Note: the PDK is modified. The flow below ran on ASAP7 with modified .lib files, in which the cells' delays, pin capacitances and power were randomly rescaled. The results are therefore not those of the original ASAP7. The other PDK files (.lef, .gds, wire RC) are unchanged.

==> src/rtl/ultrasonic_scheduler.sv <==
// Round-robin trigger/echo sequencer for HC-SR04-style rangers sharing one echo timer.
// Each sensor in turn goes TRIG -> WAIT_RISE -> MEASURE -> HOLDOFF and reports one tagged result.
module ultrasonic_scheduler #(
  parameter int NUM_SENSORS    = 4,
  parameter int TRIG_CYCLES    = 500,
  parameter int TIMEOUT_CYCLES = 1_500_000,
  parameter int HOLDOFF_CYCLES = 3_000_000,
  parameter int CNT_W          = 22,
  localparam int SEL_W         = $clog2(NUM_SENSORS)
) (
  input  logic                   clk,
  input  logic                   reset,
  input  logic                   enable,
  input  logic [NUM_SENSORS-1:0] echo,
  output logic [NUM_SENSORS-1:0] trig,
  output logic [SEL_W-1:0]       sensor_sel,
  output logic                   dist_valid,
  output logic [SEL_W-1:0]       dist_id,
  output logic [CNT_W-1:0]       dist_cycles,
  output logic                   timeout,
  output logic [2:0]             dbg_state
);

  // The phase counter times both the trigger pulse and the holdoff gap.
  localparam int PH_MAX = (TRIG_CYCLES > HOLDOFF_CYCLES) ? TRIG_CYCLES : HOLDOFF_CYCLES;
  localparam int PH_W   = $clog2(PH_MAX + 1);
  localparam logic [PH_W-1:0]  TRIG_LAST = PH_W'(TRIG_CYCLES - 1);
  localparam logic [PH_W-1:0]  HOLD_LAST = PH_W'(HOLDOFF_CYCLES);
  localparam logic [CNT_W-1:0] TMO_LAST  = CNT_W'(TIMEOUT_CYCLES - 1);
  localparam logic [SEL_W-1:0] SEL_LAST  = SEL_W'(NUM_SENSORS - 1);
  localparam logic [NUM_SENSORS-1:0] ONE_HOT0 = {{(NUM_SENSORS-1){1'b0}}, 1'b1};

  typedef enum logic [2:0] {
    S_IDLE      = 3'd0,
    S_TRIG      = 3'd1,
    S_WAIT_RISE = 3'd2,
    S_MEASURE   = 3'd3,
    S_HOLDOFF   = 3'd4
  } state_t;

  state_t                 r_state;
  logic [NUM_SENSORS-1:0] r_sync1;
  logic [NUM_SENSORS-1:0] r_sync2;
  logic [NUM_SENSORS-1:0] r_prev;
  logic [NUM_SENSORS-1:0] r_trig;
  logic [PH_W-1:0]        r_phase;
  logic [CNT_W-1:0]       r_tcnt;
  logic [CNT_W-1:0]       r_width;
  logic [SEL_W-1:0]       r_sel;
  logic                   r_valid;
  logic [SEL_W-1:0]       r_id;
  logic [CNT_W-1:0]       r_cycles;
  logic                   r_timeout;

  logic                   w_echo;
  logic                   w_echo_d;
  logic                   w_rise;
  logic                   w_fall;
  logic                   w_tmo_hit;
  logic [SEL_W-1:0]       w_sel_next;
  logic [CNT_W-1:0]       w_width_inc;

  assign w_echo      = r_sync2[r_sel];
  assign w_echo_d    = r_prev[r_sel];
  assign w_rise      = w_echo & ~w_echo_d;
  assign w_fall      = ~w_echo & w_echo_d;
  assign w_tmo_hit   = (r_tcnt == TMO_LAST);
  assign w_sel_next  = (r_sel == SEL_LAST) ? '0 : r_sel + 1'b1;
  assign w_width_inc = (&r_width) ? r_width : r_width + 1'b1;

  always_ff @(posedge clk or posedge reset) begin
    if (reset) begin
      r_state   <= S_IDLE;
      r_sync1   <= '0;
      r_sync2   <= '0;
      r_prev    <= '0;
      r_trig    <= '0;
      r_phase   <= '0;
      r_tcnt    <= '0;
      r_width   <= '0;
      r_sel     <= '0;
      r_valid   <= 1'b0;
      r_id      <= '0;
      r_cycles  <= '0;
      r_timeout <= 1'b0;
    end else begin
      r_sync1 <= echo;
      r_sync2 <= r_sync1;
      r_prev  <= r_sync2;
      r_valid <= 1'b0;
      unique case (r_state)
        S_IDLE: begin
          if (enable) begin
            r_state <= S_TRIG;
            r_trig  <= ONE_HOT0 << r_sel;
            r_phase <= '0;
          end
        end
        S_TRIG: begin
          if (r_phase == TRIG_LAST) begin
            r_state <= S_WAIT_RISE;
            r_trig  <= '0;
            r_tcnt  <= '0;
          end else begin
            r_phase <= r_phase + 1'b1;
          end
        end
        S_WAIT_RISE: begin
          r_tcnt <= r_tcnt + 1'b1;
          if (w_tmo_hit) begin
            r_state   <= S_HOLDOFF;
            r_phase   <= '0;
            r_valid   <= 1'b1;
            r_timeout <= 1'b1;
            r_id      <= r_sel;
            r_cycles  <= '1;
          end else if (w_rise) begin
            r_state <= S_MEASURE;
            r_width <= CNT_W'(1);
          end
        end
        S_MEASURE: begin
          r_tcnt <= r_tcnt + 1'b1;
          // Timeout takes priority over a falling edge landing on the same cycle.
          if (w_tmo_hit) begin
            r_state   <= S_HOLDOFF;
            r_phase   <= '0;
            r_valid   <= 1'b1;
            r_timeout <= 1'b1;
            r_id      <= r_sel;
            r_cycles  <= '1;
          end else if (w_fall) begin
            r_state   <= S_HOLDOFF;
            r_phase   <= '0;
            r_valid   <= 1'b1;
            r_timeout <= 1'b0;
            r_id      <= r_sel;
            r_cycles  <= r_width;
          end else if (w_echo) begin
            r_width <= w_width_inc;
          end
        end
        S_HOLDOFF: begin
          if (r_phase == HOLD_LAST) begin
            r_sel <= w_sel_next;
            if (enable) begin
              r_state <= S_TRIG;
              r_trig  <= ONE_HOT0 << w_sel_next;
              r_phase <= '0;
            end else begin
              r_state <= S_IDLE;
            end
          end else begin
            r_phase <= r_phase + 1'b1;
          end
        end
        default: begin
          r_state <= S_IDLE;
          r_trig  <= '0;
        end
      endcase
    end
  end

  assign trig        = r_trig;
  assign sensor_sel  = r_sel;
  assign dist_valid  = r_valid;
  assign dist_id     = r_id;
  assign dist_cycles = r_cycles;
  assign timeout     = r_timeout;
  assign dbg_state   = r_state;

endmodule

==> config.mk <==
export PLATFORM = asap7
export DESIGN_NAME = ultrasonic_scheduler
export DESIGN_NICKNAME = d
export VERILOG_FILES = /design/src/rtl/ultrasonic_scheduler.sv
export SDC_FILE = /design/constraint.sdc
export NUM_CORES = 1
export LEC_CHECK = 0
export BC_NLDM_LIB_FILES = /design/modified/asap7sc7p5t_AO_RVT_FF_nldm_211120.lib /design/modified/asap7sc7p5t_INVBUF_RVT_FF_nldm_220122.lib /design/modified/asap7sc7p5t_OA_RVT_FF_nldm_211120.lib /design/modified/asap7sc7p5t_SIMPLE_RVT_FF_nldm_211120.lib /design/modified/asap7sc7p5t_SEQ_RVT_FF_nldm_220123.lib
export BUFFER_PORTS_ARGS = -buffer_cell BUFx2_ASAP7_75t_R
export CORE_ASPECT_RATIO = 1.75
export CORE_MARGIN = 1.5
export CORE_UTILIZATION = 46
export CORNER = BC
export DETAILED_ROUTE_END_ITERATION = 7
export PLACE_DENSITY = 0.71
export SLEW_MARGIN = 25
export SYNTH_ARGS = -nofsm -noshare
export SYNTH_HDL_FRONTEND = slang
export SYNTH_SLANG_ARGS = --single-unit
==> constraint.sdc <==
# times in ps, capacitances in fF
create_clock -name clk -period 363 [get_ports clk]
set_input_delay 36.3 -clock clk [delete_from_list [all_inputs] [get_ports clk]]
set_output_delay 36.3 -clock clk [all_outputs]
set_load 10 [all_outputs]
==> asap7_excerpts/config.mk <==
# Some lines of asap7/config.mk
# The design's config.mk overrides what is set with ?=.
export DONT_USE_CELLS          = *x1p*_ASAP7* *xp*_ASAP7*
export DONT_USE_CELLS          += SDF* ICG*
export MIN_ROUTING_LAYER       ?= M2
export MIN_CLK_ROUTING_LAYER   ?= M4
export MAX_ROUTING_LAYER       ?= M7
==> asap7_excerpts/tech.lef <==
# Some lines of asap7/lef/asap7_tech_1x_201209.lef
LAYER M2
  TYPE ROUTING ;
  DIRECTION HORIZONTAL ;
  WIDTH 0.018 ;
  PITCH 0.045 0.036 ;
END M2
LAYER M3
  TYPE ROUTING ;
  DIRECTION VERTICAL ;
  PITCH 0.036 ;
  WIDTH 0.018 ;
END M3
LAYER M4
  TYPE ROUTING ;
  DIRECTION HORIZONTAL ;
  PITCH 0.048 ;
  WIDTH 0.024 ;
END M4
LAYER M5
  TYPE ROUTING ;
  DIRECTION VERTICAL ;
  PITCH 0.048 ;
  WIDTH 0.024 ;
END M5
LAYER M6
  TYPE ROUTING ;
  DIRECTION HORIZONTAL ;
  PITCH 0.064 ;
  WIDTH 0.032 ;
END M6
LAYER M7
  TYPE ROUTING ;
  DIRECTION VERTICAL ;
  PITCH 0.064 ;
  WIDTH 0.032 ;
  TYPE ROUTING ;
  DIRECTION VERTICAL ;
END M7
# Some lines of asap7/lef/asap7sc7p5t_28_R_1x_220121a.lef
SITE asap7sc7p5t
  CLASS CORE ;
  SIZE 0.054 BY 0.270 ;
END asap7sc7p5t
==> asap7_excerpts/setRC.tcl <==
# Some lines of asap7/setRC.tcl
# Resistance in kohm and capacitance in fF, per um of wire. Final timing uses extracted values instead.
set_layer_rc -layer M2 -resistance 4.62311E-02 -capacitance 1.84542E-01
set_layer_rc -layer M3 -resistance 3.63251E-02 -capacitance 1.53955E-01
set_layer_rc -layer M4 -resistance 2.03083E-02 -capacitance 1.89434E-01
set_layer_rc -layer M5 -resistance 1.93005E-02 -capacitance 1.71593E-01
set_layer_rc -layer M6 -resistance 1.18619E-02 -capacitance 1.76146E-01
set_layer_rc -layer M7 -resistance 1.25311E-02 -capacitance 1.47030E-01
set_wire_rc -signal -resistance 3.23151E-02 -capacitance 1.73323E-01
set_wire_rc -clock -resistance 5.13971E-02 -capacitance 1.44549E-01
==> asap7_excerpts/modified/cells.lib <==
/* modified .lib: these are not the original PDK's values */
/* An excerpt, not the whole library; the values are the modified ones that the flow read. It holds,
   for a selection of cell families, the type with the most instances after synthesis of run 1. Some
   cells of the worst setup path after layout of run 1 are included. Delay tables are given for some
   arcs of that path, cut to the rows and columns near its slews and loads. Of an arc's conditions,
   only those that set its delay on the path are kept. Further tables are examples, with their first
   few index points only. Units and nominal conditions, the same in each file, are given once.
   Everything else is left out. */
/* /design/modified/asap7sc7p5t_AO_RVT_FF_nldm_211120.lib (modified) */
library (asap7sc7p5t_AO_RVT_FF_nldm_211120) {
  delay_model : table_lookup;
  capacitive_load_unit (1,ff);
  leakage_power_unit : "1pW";
  time_unit : "1ps";
  voltage_unit : "1V";
  nom_voltage : 0.77;
  lu_table_template (delay_template_7x7_x1) {
    variable_1 : input_net_transition;
    variable_2 : total_output_net_capacitance;
  }
  cell (AO21x1_ASAP7_75t_R) {
    area : 0.08748;
    leakage_power () {
      value : 136.965;
    }
    pin (Y) {
      direction : output;
      function : "(A1 * A2) + (B)";
      max_capacitance : 46.08;
      timing () {
        related_pin : "A1";
        timing_sense : positive_unate;
        timing_type : combinational;
        cell_rise (delay_template_7x7_x1) {
          index_1 ("5, 10, 20");
          index_2 ("0.72, 1.44");
          values ( \
            "13.2899, 15.7416", \
            "14.2362, 16.6919", \
            "15.803, 18.3036" \
          );
        }
      }
    }
    pin (A1) {
      direction : input;
      capacitance : 0.644808;
    }
    pin (A2) {
      direction : input;
      capacitance : 0.65954;
    }
    pin (B) {
      direction : input;
      capacitance : 0.659842;
    }
  }
}
/* /design/modified/asap7sc7p5t_INVBUF_RVT_FF_nldm_220122.lib (modified) */
library (asap7sc7p5t_INVBUF_RVT_FF_nldm_211120) {
  lu_table_template (delay_template_7x7_x1) {
    variable_1 : input_net_transition;
    variable_2 : total_output_net_capacitance;
  }
  power_lut_template (power_template_7x7_x1) {
    variable_1 : input_transition_time;
    variable_2 : total_output_net_capacitance;
  }
  cell (BUFx2_ASAP7_75t_R) {
    area : 0.0729;
    leakage_power () {
      value : 195.702;
    }
    pin (Y) {
      direction : output;
      function : "A";
      max_capacitance : 92.16;
      timing () {
        related_pin : "A";
        timing_sense : positive_unate;
        timing_type : combinational;
        cell_rise (delay_template_7x7_x1) {
          index_1 ("5, 10, 20");
          index_2 ("1.44, 2.88, 5.76");
          values ( \
            "15.9129, 18.7808, 23.8662", \
            "17.825, 20.6856, 25.774", \
            "21.2135, 24.0562, 29.1318" \
          );
        }
      }
    }
    pin (A) {
      direction : input;
      capacitance : 0.473174;
    }
  }
  cell (INVx1_ASAP7_75t_R) {
    area : 0.04374;
    leakage_power () {
      value : 48.9243;
    }
    pin (Y) {
      direction : output;
      function : "!A";
      max_capacitance : 46.08;
      timing () {
        related_pin : "A";
        timing_sense : negative_unate;
        timing_type : combinational;
        cell_rise (delay_template_7x7_x1) {
          index_1 ("5, 10");
          index_2 ("0.72, 1.44");
          values ( \
            "8.70022, 12.0084", \
            "11.1761, 14.8254" \
          );
        }
      }
      internal_power () {
        related_pin : "A";
        rise_power (power_template_7x7_x1) {
          index_1 ("5, 10, 20");
          index_2 ("0.72, 1.44");
          values ( \
            "0.099913, 0.102901", \
            "0.096199, 0.0979974", \
            "0.0974963, 0.098199" \
          );
        }
      }
    }
    pin (A) {
      direction : input;
      capacitance : 0.519624;
    }
  }
}
/* /design/modified/asap7sc7p5t_OA_RVT_FF_nldm_211120.lib (modified) */
library (asap7sc7p5t_OA_RVT_FF_nldm_211120) {
  lu_table_template (delay_template_7x7_x1) {
    variable_1 : input_net_transition;
    variable_2 : total_output_net_capacitance;
  }
  cell (OA211x2_ASAP7_75t_R) {
    area : 0.11664;
    pin (Y) {
      direction : output;
      function : "(A1 * B * C) + (A2 * B * C)";
      max_capacitance : 92.16;
      timing () {
        related_pin : "B";
        timing_sense : positive_unate;
        timing_type : combinational;
        when : "(A1 * A2 * C)";
        cell_fall (delay_template_7x7_x1) {
          index_1 ("10, 20, 40, 80");
          index_2 ("5.76, 11.52, 23.04");
          values ( \
            "48.8053, 59.6138, 79.315", \
            "53.2237, 64.1076, 83.8063", \
            "62.9841, 73.798, 93.267", \
            "79.7414, 90.7327, 110.483" \
          );
        }
      }
    }
    pin (A1) {
      direction : input;
      capacitance : 0.497873;
    }
    pin (A2) {
      direction : input;
      capacitance : 0.524785;
    }
    pin (B) {
      direction : input;
      capacitance : 0.402056;
    }
    pin (C) {
      direction : input;
      capacitance : 0.41148;
    }
  }
  cell (OA21x2_ASAP7_75t_R) {
    area : 0.10206;
    leakage_power () {
      value : 153.911;
    }
    pin (Y) {
      direction : output;
      function : "(A1 * B) + (A2 * B)";
      max_capacitance : 92.16;
    }
    pin (A1) {
      direction : input;
      capacitance : 0.568888;
    }
    pin (A2) {
      direction : input;
      capacitance : 0.596611;
    }
    pin (B) {
      direction : input;
      capacitance : 0.585415;
    }
  }
  cell (OA22x2_ASAP7_75t_R) {
    area : 0.1458;
    pin (Y) {
      direction : output;
      function : "(A1 * B1) + (A1 * B2) + (A2 * B1) + (A2 * B2)";
      max_capacitance : 92.16;
      timing () {
        related_pin : "A2";
        timing_sense : positive_unate;
        timing_type : combinational;
        when : "(!A1 * B1 * !B2)";
        cell_fall (delay_template_7x7_x1) {
          index_1 ("5, 10, 20");
          index_2 ("1.44, 2.88, 5.76");
          values ( \
            "24.8285, 28.4975, 34.5305", \
            "26.8231, 30.4905, 36.5366", \
            "30.9604, 34.6165, 40.6621" \
          );
        }
      }
    }
    pin (A1) {
      direction : input;
      capacitance : 0.561949;
    }
    pin (A2) {
      direction : input;
      capacitance : 0.597624;
    }
    pin (B1) {
      direction : input;
      capacitance : 0.518147;
    }
    pin (B2) {
      direction : input;
      capacitance : 0.56875;
    }
  }
}
/* /design/modified/asap7sc7p5t_SIMPLE_RVT_FF_nldm_211120.lib (modified) */
library (asap7sc7p5t_SIMPLE_RVT_FF_nldm_250407) {
  lu_table_template (delay_template_7x7) {
    variable_1 : input_net_transition;
    variable_2 : total_output_net_capacitance;
  }
  power_lut_template (power_template_7x7) {
    variable_1 : input_transition_time;
    variable_2 : total_output_net_capacitance;
  }
  cell (AND2x2_ASAP7_75t_R) {
    area : 0.08748;
    pin (Y) {
      direction : output;
      function : "(A * B)";
      max_capacitance : 92.16;
      timing () {
        related_pin : "A";
        timing_sense : positive_unate;
        timing_type : combinational;
        cell_fall (delay_template_7x7) {
          index_1 ("20, 40, 80");
          index_2 ("1.44, 2.88");
          values ( \
            "26.7512, 29.7987", \
            "33.8602, 37.0421", \
            "43.929, 47.3765" \
          );
        }
      }
    }
    pin (A) {
      direction : input;
      capacitance : 0.452422;
    }
    pin (B) {
      direction : input;
      capacitance : 0.461609;
    }
  }
  cell (AND5x1_ASAP7_75t_R) {
    area : 0.11664;
    cell_leakage_power : 98.9997;
    leakage_power () {
      value : 98.9997;
    }
    pin (Y) {
      direction : output;
      function : "(A * B * C * D * E)";
      max_capacitance : 368.64;
      internal_power () {
        related_pin : "E";
        rise_power (power_template_7x7) {
          index_1 ("5, 10");
          index_2 ("5.76, 11.52, 23.04");
          values ( \
            "0.298745, 0.300134, 0.292748", \
            "0.293982, 0.294489, 0.289138" \
          );
        }
      }
    }
    pin (A) {
      direction : input;
      capacitance : 0.452625;
    }
    pin (B) {
      direction : input;
      capacitance : 0.416831;
    }
    pin (C) {
      direction : input;
      capacitance : 0.415701;
    }
    pin (D) {
      direction : input;
      capacitance : 0.415443;
    }
    pin (E) {
      direction : input;
      capacitance : 0.448324;
    }
  }
  cell (NAND2x1_ASAP7_75t_R) {
    area : 0.08748;
    cell_leakage_power : 150.427;
    leakage_power () {
      value : 150.427;
    }
    pin (Y) {
      direction : output;
      function : "(!A) + (!B)";
      max_capacitance : 46.08;
      timing () {
        related_pin : "A";
        timing_sense : negative_unate;
        timing_type : combinational;
        cell_rise (delay_template_7x7) {
          index_1 ("5, 10, 20");
          index_2 ("0.72, 1.44, 2.88");
          values ( \
            "11.3222, 14.2455, 19.928", \
            "13.7152, 16.656, 22.3771", \
            "17.9497, 21.4487, 27.3954" \
          );
        }
      }
    }
    pin (A) {
      direction : input;
      capacitance : 1.01424;
    }
    pin (B) {
      direction : input;
      capacitance : 1.01572;
    }
  }
  cell (NOR2x1_ASAP7_75t_R) {
    area : 0.08748;
    cell_leakage_power : 87.1585;
    leakage_power () {
      value : 87.1585;
    }
    pin (Y) {
      direction : output;
      function : "(!A * !B)";
      max_capacitance : 46.08;
      timing () {
        related_pin : "A";
        timing_sense : negative_unate;
        timing_type : combinational;
        cell_rise (delay_template_7x7) {
          index_1 ("5, 10, 20");
          index_2 ("0.72, 1.44");
          values ( \
            "8.9924, 11.496", \
            "10.6076, 13.1912", \
            "12.6886, 15.7689" \
          );
        }
      }
    }
    pin (A) {
      direction : input;
      capacitance : 0.893341;
    }
    pin (B) {
      direction : input;
      capacitance : 0.905436;
    }
  }
  cell (OR2x2_ASAP7_75t_R) {
    area : 0.08748;
    pin (Y) {
      direction : output;
      function : "(A) + (B)";
      max_capacitance : 92.16;
      timing () {
        related_pin : "B";
        timing_sense : positive_unate;
        timing_type : combinational;
        cell_fall (delay_template_7x7) {
          index_1 ("20, 40, 80");
          index_2 ("1.44, 2.88");
          values ( \
            "35.0589, 39.1789", \
            "42.8513, 47.1216", \
            "53.6087, 58.0936" \
          );
        }
      }
    }
    pin (A) {
      direction : input;
      capacitance : 0.493742;
    }
    pin (B) {
      direction : input;
      capacitance : 0.491956;
    }
  }
  cell (OR3x1_ASAP7_75t_R) {
    area : 0.08748;
    cell_leakage_power : 105.57;
    leakage_power () {
      value : 105.57;
    }
    pin (Y) {
      direction : output;
      function : "(A) + (B) + (C)";
      max_capacitance : 46.08;
    }
    pin (A) {
      direction : input;
      capacitance : 0.562178;
    }
    pin (B) {
      direction : input;
      capacitance : 0.527341;
    }
    pin (C) {
      direction : input;
      capacitance : 0.55579;
    }
  }
  cell (OR5x1_ASAP7_75t_R) {
    area : 0.11664;
    pin (Y) {
      direction : output;
      function : "(A) + (B) + (C) + (D) + (E)";
      max_capacitance : 46.08;
      timing () {
        related_pin : "E";
        timing_sense : positive_unate;
        timing_type : combinational;
        cell_fall (delay_template_7x7) {
          index_1 ("10, 20, 40, 80");
          index_2 ("0.72, 1.44");
          values ( \
            "54.6612, 60.0138", \
            "57.1191, 62.4759", \
            "61.1374, 66.5192", \
            "66.2248, 71.7746" \
          );
        }
      }
    }
    pin (A) {
      direction : input;
      capacitance : 0.487912;
    }
    pin (B) {
      direction : input;
      capacitance : 0.449331;
    }
    pin (C) {
      direction : input;
      capacitance : 0.447608;
    }
    pin (D) {
      direction : input;
      capacitance : 0.447957;
    }
    pin (E) {
      direction : input;
      capacitance : 0.483018;
    }
  }
  cell (TIEHIx1_ASAP7_75t_R) {
    area : 0.04374;
    cell_leakage_power : 2.10158;
    leakage_power () {
      value : 2.10158;
    }
    pin (H) {
      direction : output;
      function : "1";
    }
  }
  cell (XNOR2x2_ASAP7_75t_R) {
    area : 0.16038;
    cell_leakage_power : 333.428;
    leakage_power () {
      value : 333.428;
    }
    pin (Y) {
      direction : output;
      function : "(A * B) + (!A * !B)";
      max_capacitance : 92.16;
      timing () {
        related_pin : "A";
        timing_sense : non_unate;
        timing_type : combinational;
        cell_rise (delay_template_7x7) {
          index_1 ("5, 10");
          index_2 ("1.44, 2.88");
          values ( \
            "24.0529, 26.6831", \
            "25.3932, 28.0297" \
          );
        }
      }
    }
    pin (A) {
      direction : input;
      capacitance : 0.833325;
    }
    pin (B) {
      direction : input;
      capacitance : 0.781042;
    }
  }
}
/* /design/modified/asap7sc7p5t_SEQ_RVT_FF_nldm_220123.lib (modified) */
library (asap7sc7p5t_SEQ_RVT_FF_nldm_220123) {
  lu_table_template (delay_template_7x7) {
    variable_1 : input_net_transition;
    variable_2 : total_output_net_capacitance;
  }
  power_lut_template (passive_power_template_7x1) {
    variable_1 : input_transition_time;
  }
  cell (DFFASRHQNx1_ASAP7_75t_R) {
    area : 0.37908;
    leakage_power () {
      value : 488.118;
    }
    pin (QN) {
      direction : output;
      function : "IQN";
      max_capacitance : 46.08;
      timing () {
        related_pin : "CLK";
        timing_sense : non_unate;
        timing_type : rising_edge;
        cell_fall (delay_template_7x7) {
          index_1 ("5, 10, 20");
          index_2 ("2.88, 5.76, 11.52");
          values ( \
            "42.0809, 50.7509, 64.7331", \
            "43.465, 52.1324, 66.1141", \
            "45.9892, 54.657, 68.6363" \
          );
        }
      }
    }
    pin (CLK) {
      direction : input;
      capacitance : 0.387427;
      internal_power () {
        when : "(!D * !RESETN * !SETN * !QN)";
        rise_power (passive_power_template_7x1) {
          index_1 ("5, 10, 20");
          values ( \
            "0.18063, 0.178016, 0.175485" \
          );
        }
      }
    }
    pin (D) {
      direction : input;
      capacitance : 0.48004;
    }
    pin (RESETN) {
      direction : input;
      capacitance : 0.61824;
    }
    pin (SETN) {
      direction : input;
      capacitance : 0.896634;
    }
    ff (IQN,IQNN) {
      clear : "!SETN";
      clocked_on : "CLK";
      next_state : "!D";
      preset : "!RESETN";
    }
  }
}
# results with the modified .lib
## Word level (Yosys, flattened, before mapping)

Index checks and enable logic that the tools add are counted.

| storage, ports and cells | value |
|---|---|
| register bits after elaboration | 113 |
| input port bits | 7 |
| output and inout bits | 35 |
| logic and storage cells | 111 |

| operators by class | value |
|---|---|
| $add $sub $neg | 4 |
| $lt $le $gt $ge | 1 |
| equal/unequal tests | 22 |
| shifts and indexed selects | 2 |
| multiplexer cells | 51 |
| bitwise gates (word level) | 5 |
| reductions and logical operators | 13 |

Operators with widths:

| kind | number |
|---|---|
| $mux W22 | 16 |
| $pmux W22 S2 | 3 |
| $pmux W22 S5 | 1 |
| $add A22 B1 Y22 const B | 3 |
| $ne A2 B2 Y1 const B | 12 |
| $eq A22 B21 Y1 const B | 1 |
| $eq A22 B22 Y1 const B | 1 |
| $eq A22 B9 Y1 const B | 1 |
| $reduce_and A22 Y1 | 1 |
| $mux W3 | 7 |
| $mux W4 | 4 |
| $pmux W4 S4 | 1 |
| $pmux W3 S5 | 1 |
| $reduce_and A5 Y1 | 2 |
| $mux W1 | 9 |
| $mux W2 | 4 |
| $shl A1 B2 Y4 const A | 2 |
| $reduce_and A7 Y1 | 1 |
| $eq A3 B2 Y1 const B | 2 |
| $ne A3 B3 Y1 const B | 2 |
| $reduce_bool A5 Y1 | 1 |
| $bmux W1 S2 | 2 |
| $pmux W1 S2 | 2 |
| $pmux W2 S2 | 1 |
| 13 further kinds | 18 |

## Longest topological paths before layout

Gate-level depths: netlist of run 1.

| depth | value |
|---|---|
| depth in word-level cells | 7 |
| gate-level depth with buffers | 10 |
| depth with buffers taken out | 6 |

## Worst setup path before layout of run 1

Ideal clock, no wire load.

| timing | value |
|---|---|
| kind | register to register |
| start point | register r_sel[1] (netlist: sensor_sel[1]) |
| end point | register r_cycles[0] (netlist: dist_cycles[0]) |
| setup time | 13.7 ps |
| data arrival time | 325.2 ps |
| required time | 349.3 ps |
| path slack | 24.2 ps |
| cell stages (with the launch flop) | 9 |
| path buffers | 2 |
| period minus slack after synthesis | 338.8 ps |
| cells stage by stage | DFFASRHQNx1 > INVx1 > AO211x2 > OA211x2 > BUFx2 > AO21x1 > NAND2x1 > BUFx3 > AOI21x1 |

| on the way | value |
|---|---|
| word-level cells in the longest chain between the ends | 6 |
| elaborated cells on any way between the ends | 8 |

RTL lines:

| what | line | RTL |
|---|---|---|
| from (decl) | 49 | `logic [SEL_W-1:0] r_sel;` |
| from (signal assigned) | 145 | `r_sel <= w_sel_next;` |
| $bmux W1 S2 | 63 | `assign w_echo = r_sync2[r_sel];` |
| $mux W1 (not written as such) | 63 |  |
| $not A1 Y1 | 66 | `assign w_fall = ~w_echo & w_echo_d;` |
| $and A1 B1 Y1 * | 66 |  |
| $ne A3 B3 Y1 (no line) * | -- |  |
| $reduce_and A3 Y1 (no line) * | -- |  |
| to (signal assigned) | 138 | `r_cycles <= r_width;` |
| to (decl) | 52 | `logic [CNT_W-1:0] r_cycles;` |

Mark *: on every way between the ends. The rest lies on a longest branch, timed or not. The select of a mux whose other input is x is not followed.
A chain may end at the register's enable or synchronous reset.

## Worst setup path in the final report of run 1

| timing | value |
|---|---|
| start point | register r_phase[1] |
| end point | register r_phase[19] |

| on the way | value |
|---|---|
| word-level cells in the longest chain between the ends | 3 |
| elaborated cells on any way between the ends | 8 |

RTL lines:

| what | line | RTL |
|---|---|---|
| from (decl) | 46 | `logic [PH_W-1:0] r_phase;` |
| from (signal assigned) | 105 | `r_phase <= r_phase + 1'b1;` |
| from (signal assigned) | 154 | `r_phase <= r_phase + 1'b1;` |
| $add A22 B1 Y22, or another cell as far along | 105, 154 |  |
| $mux W22, or another cell as far along | 144 | `if (r_phase == HOLD_LAST) begin` |
| $pmux W22 S5 or $reduce_and A4 Y1 (tied branches) | -- |  |

Several ways; a longest one is shown, not always the timed one. The select of a mux whose other input is x is not followed.

## The excerpt's cells in the synthesized netlist of run 1

Cells by type:

| cell type | number | total area (um^2) |
|---|---|---|
| DFFASRHQNx1 | 113 | 42.836 |
| INVx1 | 86 | 3.762 |
| AO21x1 | 41 | 3.587 |
| AND5x1 | 33 | 3.849 |
| OR3x1 | 33 | 2.887 |
| OA21x2 | 27 | 2.756 |
| NAND2x1 | 27 | 2.362 |
| NOR2x1 | 27 | 2.362 |
| BUFx2 | 27 | 1.968 |
| AND2x2 | 19 | 1.662 |
| XNOR2x2 | 14 | 2.245 |
| OR2x2 | 14 | 1.225 |
| OR5x1 | 11 | 1.283 |
| OA211x2 | 7 | 0.816 |
| OA22x2 | 1 | 0.146 |
| TIEHIx1 | 1 | 0.044 |
| types not in the excerpt (28) | 202 | 24.188 |
| all cells | 683 | 97.978 |

## Cell delays on the worst setup path of the routed design of run 1

With extracted wires. A load is pins plus wire; the timer also models wire resistance, so a delay can differ from the table's value at that load.

| start of the path | value |
|---|---|
| kind | register to register |
| launch clock arrival | 70.5 ps |

Arcs:

| cell type | arc | edges | wire delay to the input (ps) | input transition (ps) | fanout | output load (fF) | cell delay (ps) | arrival at the output (ps) |
|---|---|---|---|---|---|---|---|---|
| DFFASRHQNx1 | CLK to QN | rise to fall | 0.0 | 12.3 | 6 | 5.22 | 50.6 | 121.2 |
| OR2x2 | B to Y | fall to fall | 0.8 | 36.2 | 2 | 1.13 | 40.5 | 162.4 |
| OR5x1 | E to Y | fall to fall | 0.1 | 13.4 | 1 | 0.89 | 56.8 | 219.2 |
| OR5x1 | E to Y | fall to fall | 0.1 | 21.1 | 2 | 1.21 | 61.0 | 280.3 |
| OA211x2 | B to Y | fall to fall | 0.1 | 23.8 | 16 | 12.67 | 66.9 | 347.3 |
| AND2x2 | A to Y | fall to fall | 2.2 | 57.1 | 1 | 0.65 | 36.3 | 385.9 |
| OA22x2 | A2 to Y | fall to fall | 0.0 | 9.6 | 1 | 0.59 | 24.5 | 410.4 |

| at the end point | value |
|---|---|
| data arrival time | 410.5 ps |
| required time | 428.8 ps |
| path slack | 18.3 ps |

# results with the modified .lib
==> results of run 1 <==
[power by group]
group          switching, mW  internal (mW)
Clock                  0.168          0.290
Combinational          0.192         0.0838
Sequential            0.0243          0.166
[layer usage]
| layer | part of all wire | global-route usage | vias to the layer above |
|---|---|---|---|
| M5 | 0.023 | 0.01981 | 0 |
| M3 | 0.60 | 0.1849 | 299 |
| M1 | - | - | 2642 |
| M7 | 0 | 0 | - |
| M4 | 0.050 | 0.01659 | 35 |
| M2 | 0.33 | 0.1495 | 3985 |
| M6 | 0 | 0 | 0 |
[flip-flops by register name, summed over array words and instances (netlist names)]
| signal | cells |
|---|---|
| dbg_state | 3 |
| r_tcnt | 22 |
| sensor_sel | 2 |
| dist_cycles | 22 |
| r_width | 22 |
| trig | 4 |
| timeout | 1 |
| r_phase | 22 |
| r_sync1 | 4 |
| dist_id | 2 |
| r_sync2 | 4 |
| r_prev | 4 |
| dist_valid | 1 |
[worst min path at each step]
stage	end	slack [ps]	cells after the start
after floorplan	r_sync1[0]$_DFF_PP0_	27	0
after global placement	r_sync2[1]$_DFF_PP0_	31	1
after detailed placement	r_sync2[0]$_DFF_PP0_	31	1
after CTS	dist_id[1]$_DFFE_PP0P_	7	2
after global routing	r_prev[2]$_DFF_PP0_	4	2
final	dist_id[1]$_DFFE_PP0P_	6	2
[kinds of logic (layout without fill, tap and decap cells)]
| kind of cell | Yosys count | in the layout | synth area share |
|---|---|---|---|
| XOR/XNOR | 15 | 15 | 0.02455 |
| other | 1 | 113 | 0.0004464 |
| AND/OR/NAND/NOR | 246 | 246 | 0.2501 |
| flip-flops | 113 | 113 | 0.4372 |
| AO/OA/AOI/OAI | 169 | 169 | 0.2009 |
| buffers and inverters | 139 | 210 | 0.08676 |
[layout make-up]
class	count	area [um2]	area share
inverter	89	4.010	0.03486
timing repair buffer	89	7.130	0.06198
tie	113	4.943	0.04297
clock buffer	26	4.870	0.04234
multi-input combinational	430	46.60	0.4051
sequential	113	42.84	0.3724
clock inverter	6	0.4957	0.004310
tap	142	4.141	0.03600
[cell usage in the layout, fill, tap and decap left out, types with 16 or more instances in the layout]
| cell type | count |
|---|---|
| AND2x2 | 19 |
| AND3x1 | 32 |
| AND5x1 | 33 |
| AO21x1 | 41 |
| AOI21x1 | 35 |
| BUFx10 | 16 |
| BUFx2 | 56 |
| BUFx3 | 34 |
| DFFASRHQNx1 | 113 |
| INVx1 | 84 |
| NAND2x1 | 27 |
| NOR2x1 | 27 |
| OA21x2 | 27 |
| OAI21x1 | 24 |
| OR3x1 | 33 |
| OR4x1 | 25 |
| TIEHIx1 | 113 |
[repair_timing]
item | in CTS | in global routing
endpoints found under the hold margin | 4 | 0
setup buffers | 0 | 0
hold buffers | 12 | 0
==> metrics, run 1 <==
status=finished clean; CP Class=reg2reg; Post-synth top flop=DFFASRHQNx1; M4 wire len=99 um; Mapped Area=97.98 um2; PnR Total Power=0.9248 mW; CP endpoint=r_phase[19]$_DFFE_PP0P_; R2R Path Start=r_phase[1]$_DFFE_PP0P_; max-cap viol count=0; post-route cell area=115.0 um2; pre-CTS WS=23.49 ps; area leader, netlist=DFFASRHQNx1; final slew viol count=0; crit path from=r_phase[1]$_DFFE_PP0P_; Synth cell types=44; initial core utilization=0.4640; #FFs+latches synth=113; Final ANT Viol Nets=0; Clock Latency Late Sink=72 ps; Startpoint Class=flip-flop; die width=14.03 um; clock root buffer=BUFx4; Clk pin slew, worst setup/hold paths=12 ps; # IOs=42; DR vias=6961; CORE AREA=211.2 um2; critical path depth in cells=6; Buf/Inv on CP=0; routed wire length=1.967 mm; vias in the first global route=6513; WHS=6.192 ps; H-tree levels=4; placed insts=964; Die H=22.31 um; CP Max Fanout=16; Max-slew headroom=0.5041; Post-synth ARST share=1.000; clk sinks=113; Synth top area share=0.4372; total track usage=0.07757; crit end category=flip-flop; per-cell routed wire length=1.951 um; endpoints failing setup=0; Worst Reg-to-Reg Cells=6; fill count=1134; RSZ-0062 raised after global routing=no; global-route wire length before repair=3.213 mm; M3 WL=1.178 mm; share of cells above drive strength 1=0.2621; CP max stage delay=67 ps; vias per cell=6.906; Max VDD drop=3.561 mV; largest net degree at the start of global routing=51; clk_skew=4.138 ps; setup TNS=0 ps; average size of a mapped cell=0.1435 um2; std cell rows=71; IO Port Bufs=41; DP Area=108.8 um2; Post-Layout Cell Count=1008; Syn-to-layout area delta=17.40%; most frequent cell after synthesis=DFFASRHQNx1; crit path DAT=410 ps; Worst Max-Slew Pin Slew=158.7 ps; Final Cycle Share=0.9495; Lkg Pwr=112.2 nW; Detailed Routing Iterations Pass 1=4; die footprint=313.0 um2; Period minus WS final=344.7 ps; Fin. Hold Viols=0; Placer Congestion=0.5533; reg2reg end=r_phase[19]$_DFFE_PP0P_; critical path's top delay family=simple AND/OR/NAND/NOR gates; starting DRC count in detailed routing=129; HPWL Detailed=1.474 mm; Hold Path Class=in2async; ant diodes=0; crit-path most repeated cell=OR5x1; M2 wire length=643 um; number of CTS-inserted buffers=17; Critical Path, Cell by Cell=OR2x2 -> OR5x1 -> OR5x1 -> OA211x2 -> AND2x2 -> OA22x2; total congestion overflow=0; most common library cells after synthesis=DFFASRHQNx1, INVx1, AO21x1; setup ws final=18.31 ps; Final Util=0.5447; YS warnings=1; Layout Nets=860; fmax=2901 MHz; post-synthesis sequential area ratio=0.4372; CP max-delay cell=OA211x2; Post-Syn Instances=683; dominant cells by area after synthesis=DFFASRHQNx1, AOI21x1, AND5x1, INVx1, AO21x1; TritonCTS clock tree=built; worst endpoint required time=429 ps; Pwr Density=8040 mW/mm2; setup slack, reg-to-reg=18 ps; Post-CTS Resized=0; CTS Buffer Depth=2; Post-route DRC=0
Power figures use the tool's default switching activity.
==> run 2: changes to the inputs <==
Settings changed: CORE_MARGIN 1.5 to 1.2, PLACE_DENSITY 0.71 to not set, PLACE_DENSITY_LB_ADDON set to 0.08.
# results with the modified .lib
==> metrics, run 2 (synthesized netlist as in run 1, its figures left out) <==
status=finished clean; final slew viol count=0; clock root buffer=BUFx4; Fin. Hold Viols=0; Layout Nets=853; clk sinks=113; endpoints failing setup=0; DR vias=6783; Post-route DRC=0; die width=13.43 um; critical path depth in cells=6; Die H=21.71 um; critical path's top delay family=simple AND/OR/NAND/NOR gates; Startpoint Class=flip-flop; setup TNS=0 ps; crit path DAT=413 ps; number of CTS-inserted buffers=17; initial core utilization=0.4729; CP max stage delay=52 ps; total congestion overflow=0; Lkg Pwr=111.1 nW; Placer Congestion=0.5507; Post-CTS Resized=0; Max-slew headroom=0.4925; CP Class=reg2reg; # IOs=42; fill count=1080; Syn-to-layout area delta=17.04%; worst endpoint required time=422 ps; Clk pin slew, worst setup/hold paths=12 ps; std cell rows=70; CP max-delay cell=NAND3x2; H-tree levels=4; Final Cycle Share=0.9743; Period minus WS final=353.7 ps; die footprint=291.6 um2; largest net degree at the start of global routing=52; Worst Reg-to-Reg Cells=6; Worst Max-Slew Pin Slew=162.4 ps; starting DRC count in detailed routing=125; routed wire length=2.011 mm; TritonCTS clock tree=built; CP Max Fanout=15; total track usage=0.08476; per-cell routed wire length=2.017 um; fmax=2827 MHz; crit end category=flip-flop; Hold Path Class=in2async; ant diodes=0; CORE AREA=207.2 um2; global-route wire length before repair=3.230 mm; Detailed Routing Iterations Pass 1=3; share of cells above drive strength 1=0.2544; Setup Fix Bufs, Post-CTS=0; Clock Latency Late Sink=73 ps; HPWL Detailed=1.481 mm; max-cap viol count=0; PnR Total Power=0.9538 mW; Critical Path, Cell by Cell=OR4x1 -> OR4x1 -> OA31x2 -> OR3x1 -> NAND3x2 -> OA31x2; Pwr Density=8318 mW/mm2; IO Port Bufs=41; Buf/Inv on CP=0; CTS Buffer Depth=2; Max VDD drop=3.238 mV; count of hold-fix buffers inserted at cts=12; Final ANT Viol Nets=0; most frequent cells in the layout=DFFASRHQNx1, TIEHIx1, INVx1; vias in the first global route=6487; RSZ-0062 raised after global routing=no; vias per cell=6.803; clk_skew=4.504 ps
[run 2: cell count changes in the layout (fill, tap and decap cells not counted)]
cell    previous run  this run
BUFx3             34        26
INVx4              5         1
BUFx8              2         5
BUFx12             4         5
BUFx2             56        55
BUFx6f             2         3
INVx3              3         2
[run 2: final cells by class]
class | instances | area, um2 | share of cell area
inverter | 89 | 4.010 | 0.03496
sequential | 113 | 42.84 | 0.3736
tap | 140 | 4.082 | 0.03560
multi-input combinational | 430 | 46.60 | 0.4064
clock buffer | 29 | 5.555 | 0.04844
tie | 113 | 4.943 | 0.04310
timing repair buffer | 82 | 6.576 | 0.05734
clock inverter | 1 | 0.07290 | 0.0006357
[run 2: path summary, 6_finish.rpt]
kind                            slack, ps               startpoint                    endpoint
min in group clk                       11                  echo[0]        r_sync1[0]$_DFF_PP0_
worst max-delay path                    9  r_phase[15]$_DFFE_PP0P_      r_phase[1]$_DFFE_PP0P_
worst max register to register          9  r_phase[15]$_DFFE_PP0P_      r_phase[1]$_DFFE_PP0P_
worst min-delay path                    4                    reset  dist_cycles[2]$_DFFE_PP0P_
worst min register to register         32     r_sync1[1]$_DFF_PP0_        r_sync2[1]$_DFF_PP0_
max in group asynchronous             251                    reset     r_width[12]$_DFFE_PP0P_
[run 2: through the flow]
stage | setup slack [ps] | area (um2) | cells | hold WS [ps] | utilization
6_report | 9.318 | 114.7 | 997 | 4.209 | 0.5535
5_1_grt | 2.482 | 114.7 | 997 | 8.361 | 0.5535
4_1_cts | 12.85 | 114.7 | 997 | 7.898 | 0.5535
3_5_place_dp | 17.22 | 108.2 | 955 | 31.62 | 0.5221
3_3_place_gp | 21.03 | 108.2 | 955 | 31.12 | 0.5221
2_1_floorplan | 24.16 | 102.9 | 795 | 27.33 | -
[run 2: layer usage]
metal | vias up | routed length, um | GRT usage
M7 | - | 0 | 0
M1 | 2626 | - | -
M3 | 257 | 1210 | 0.2072
M2 | 3857 | 657 | 0.1565
M4 | 43 | 104 | 0.01903
M5 | 0 | 38 | 0.02074
M6 | 0 | 0 | 0
[run 2: where the power goes]
| part | switching [mW] | total [mW] | internal [mW] | leakage, nW |
|---|---|---|---|---|
| Clock | 0.160 | 0.486 | 0.326 | 11.8 |
| Sequential | 0.0243 | 0.190 | 0.166 | 29.6 |
| Combinational | 0.194 | 0.278 | 0.0842 | 69.7 |
| Total | 0.378 | 0.954 | 0.576 | 111 |
==> run 3: changes to the inputs <==
Settings changed: CORE_MARGIN 1.2 to 1, CTS_BUF_LIST set to BUFx8_ASAP7_75t_R, GPL_TIMING_DRIVEN set to 0.
# results with the modified .lib
==> metrics, run 3 (synthesized netlist as in run 1, its figures left out) <==
global-route wire length before repair=3.373 mm; CP max stage delay=66 ps; crit end category=flip-flop; die footprint=277.7 um2; Post-route DRC=0; CP Max Fanout=10; Max-slew headroom=0.6710; M3 WL=1.313 mm; Clock Latency Late Sink=57 ps; Fin. Hold Viols=0; M2 wire length=633 um; Clk pin slew, worst setup/hold paths=12 ps; final slew viol count=0; crit path DAT=396 ps; most frequent cells in the layout=DFFASRHQNx1, TIEHIx1, INVx1; Setup Fix Bufs, Post-CTS=0; max-cap viol count=0; IO Port Bufs=41; Worst Max-Slew Pin Slew=105.3 ps; Pwr Density=7215 mW/mm2; fill count=1129; Detailed Routing Iterations Pass 1=3; status=finished clean; std cell rows=71; ant diodes=0; starting DRC count in detailed routing=107; H-tree levels=4; Lkg Pwr=112.6 nW; total congestion overflow=0; M4 wire len=109 um; CORE AREA=210.1 um2; # IOs=42; Hold Path Class=in2async; DR vias=7002; Final Util=0.5489; Final Cycle Share=0.9718; Final ANT Viol Nets=0; vias per cell=6.865; Startpoint Class=flip-flop; clock root buffer=BUFx8; CP Class=reg2reg; Period minus WS final=352.8 ps; share of cells above drive strength 1=0.2688; WHS=4.780 ps; Die H=21.31 um; Layout Nets=872; total track usage=0.09556; per-cell routed wire length=2.057 um; RSZ-0062 raised after global routing=no; CTS Buffer Depth=2; Placer Congestion=0.5495; CP max-delay cell=OR5x1; TritonCTS clock tree=built; clk sinks=113; die width=13.03 um; largest net degree at the start of global routing=43; endpoints failing setup=0; setup TNS=0 ps; Max VDD drop=4.413 mV; routed wire length=2.098 mm; HPWL Detailed=1.625 mm; number of CTS-inserted buffers=17; Syn-to-layout area delta=17.74%; vias in the first global route=6758; initial core utilization=0.4662; worst endpoint required time=406 ps; fmax=2835 MHz; clk_skew=3.841 ps; Critical Path, Cell by Cell=OR5x1 -> BUFx3 -> NOR3x1 -> AND5x1 -> OR4x1 -> BUFx2 -> AO21x1 -> OA21x2
-- run 3: changes by cell type in the layout (fill, tap and decap cells not counted), moves of 5 or more --
cell    change
INVx2       +6
BUFx3      -13
BUFx8      +13
BUFx12      -5
BUFx2      +20
BUFx4f      +6
BUFx10     -16
-- run 3: worst paths after layout --
| check | start | depth (start not counted) | slack (ps) | to |
|---|---|---|---|---|
| worst max-delay path | r_width[1]$_DFFE_PP0P_ | 8 | 10 | r_width[5]$_DFFE_PP0P_ |
| worst min-delay path | reset | 2 | 5 | dist_cycles[21]$_DFFE_PP0P_ |
| worst max register to register | r_width[1]$_DFFE_PP0P_ | 8 | 10 | r_width[5]$_DFFE_PP0P_ |
| worst min register to register | r_sync1[2]$_DFF_PP0_ | 1 | 29 | r_sync2[2]$_DFF_PP0_ |
| max in group asynchronous | reset | 3 | 285 | dist_valid$_DFF_PP0_ |
| min in group clk | echo[3] | 3 | 12 | r_sync1[3]$_DFF_PP0_ |
-- run 3: power by group --
part           internal [mW]  switching, mW  total [mW]
clock network          0.181          0.162       0.342
registers              0.166         0.0133       0.179
logic                 0.0990          0.212       0.311
-- run 3: layout make-up --
type | instances | area [um2] | share of cell area
Buffer | 50 | 4.578 | 0.03969
Tie cell | 113 | 4.943 | 0.04285
Inverter | 89 | 4.010 | 0.03476
Tap cell | 142 | 4.141 | 0.03589
Multi-Input combinational cell | 430 | 46.60 | 0.4039
Sequential cell | 113 | 42.84 | 0.3713
Clock inverter | 14 | 0.8894 | 0.007710
Clock buffer | 18 | 3.149 | 0.02730
Timing Repair Buffer | 51 | 4.214 | 0.03653
-- run 3: critical path, delay by kind of cell (launching register included) --
family,cells,cell delay [ps]
and+or+nand+nor,4,175
buffers and inverters,2,71
DFF,1,49
AOI/OAI and AO/OA,2,40
-- run 3: stage by stage --
step	instances	setup slack [ps]	cell area, um2	total power, mW
detailed placement	980	11.51	110.7	0.4915
CTS	1020	7.464	115.3	0.8364
global placement	978	-63.50	110.0	0.4884
global route	1020	1.034	115.4	0.8679
finish	1020	10.24	115.4	0.8323
floorplan	795	24.16	102.9	0.4395
-- run 3: repair_timing --
action | in CTS | in global routing
setup endpoints to repair | 0 | 8
resized for setup | 0 | 2
hold buffers | 8 | 0
hold endpoints to repair | 4 | 0
-- run 3: routing by layer --
| metal | global-route usage | share of wire |
|---|---|---|
| M2 | 0.1713 | 0.30 |
| M3 | 0.2401 | 0.63 |
| M4 | 0.01909 | 0.052 |
| M5 | 0.02427 | 0.020 |
| M6 | 0 | 0 |
| M7 | 0 | 0 |
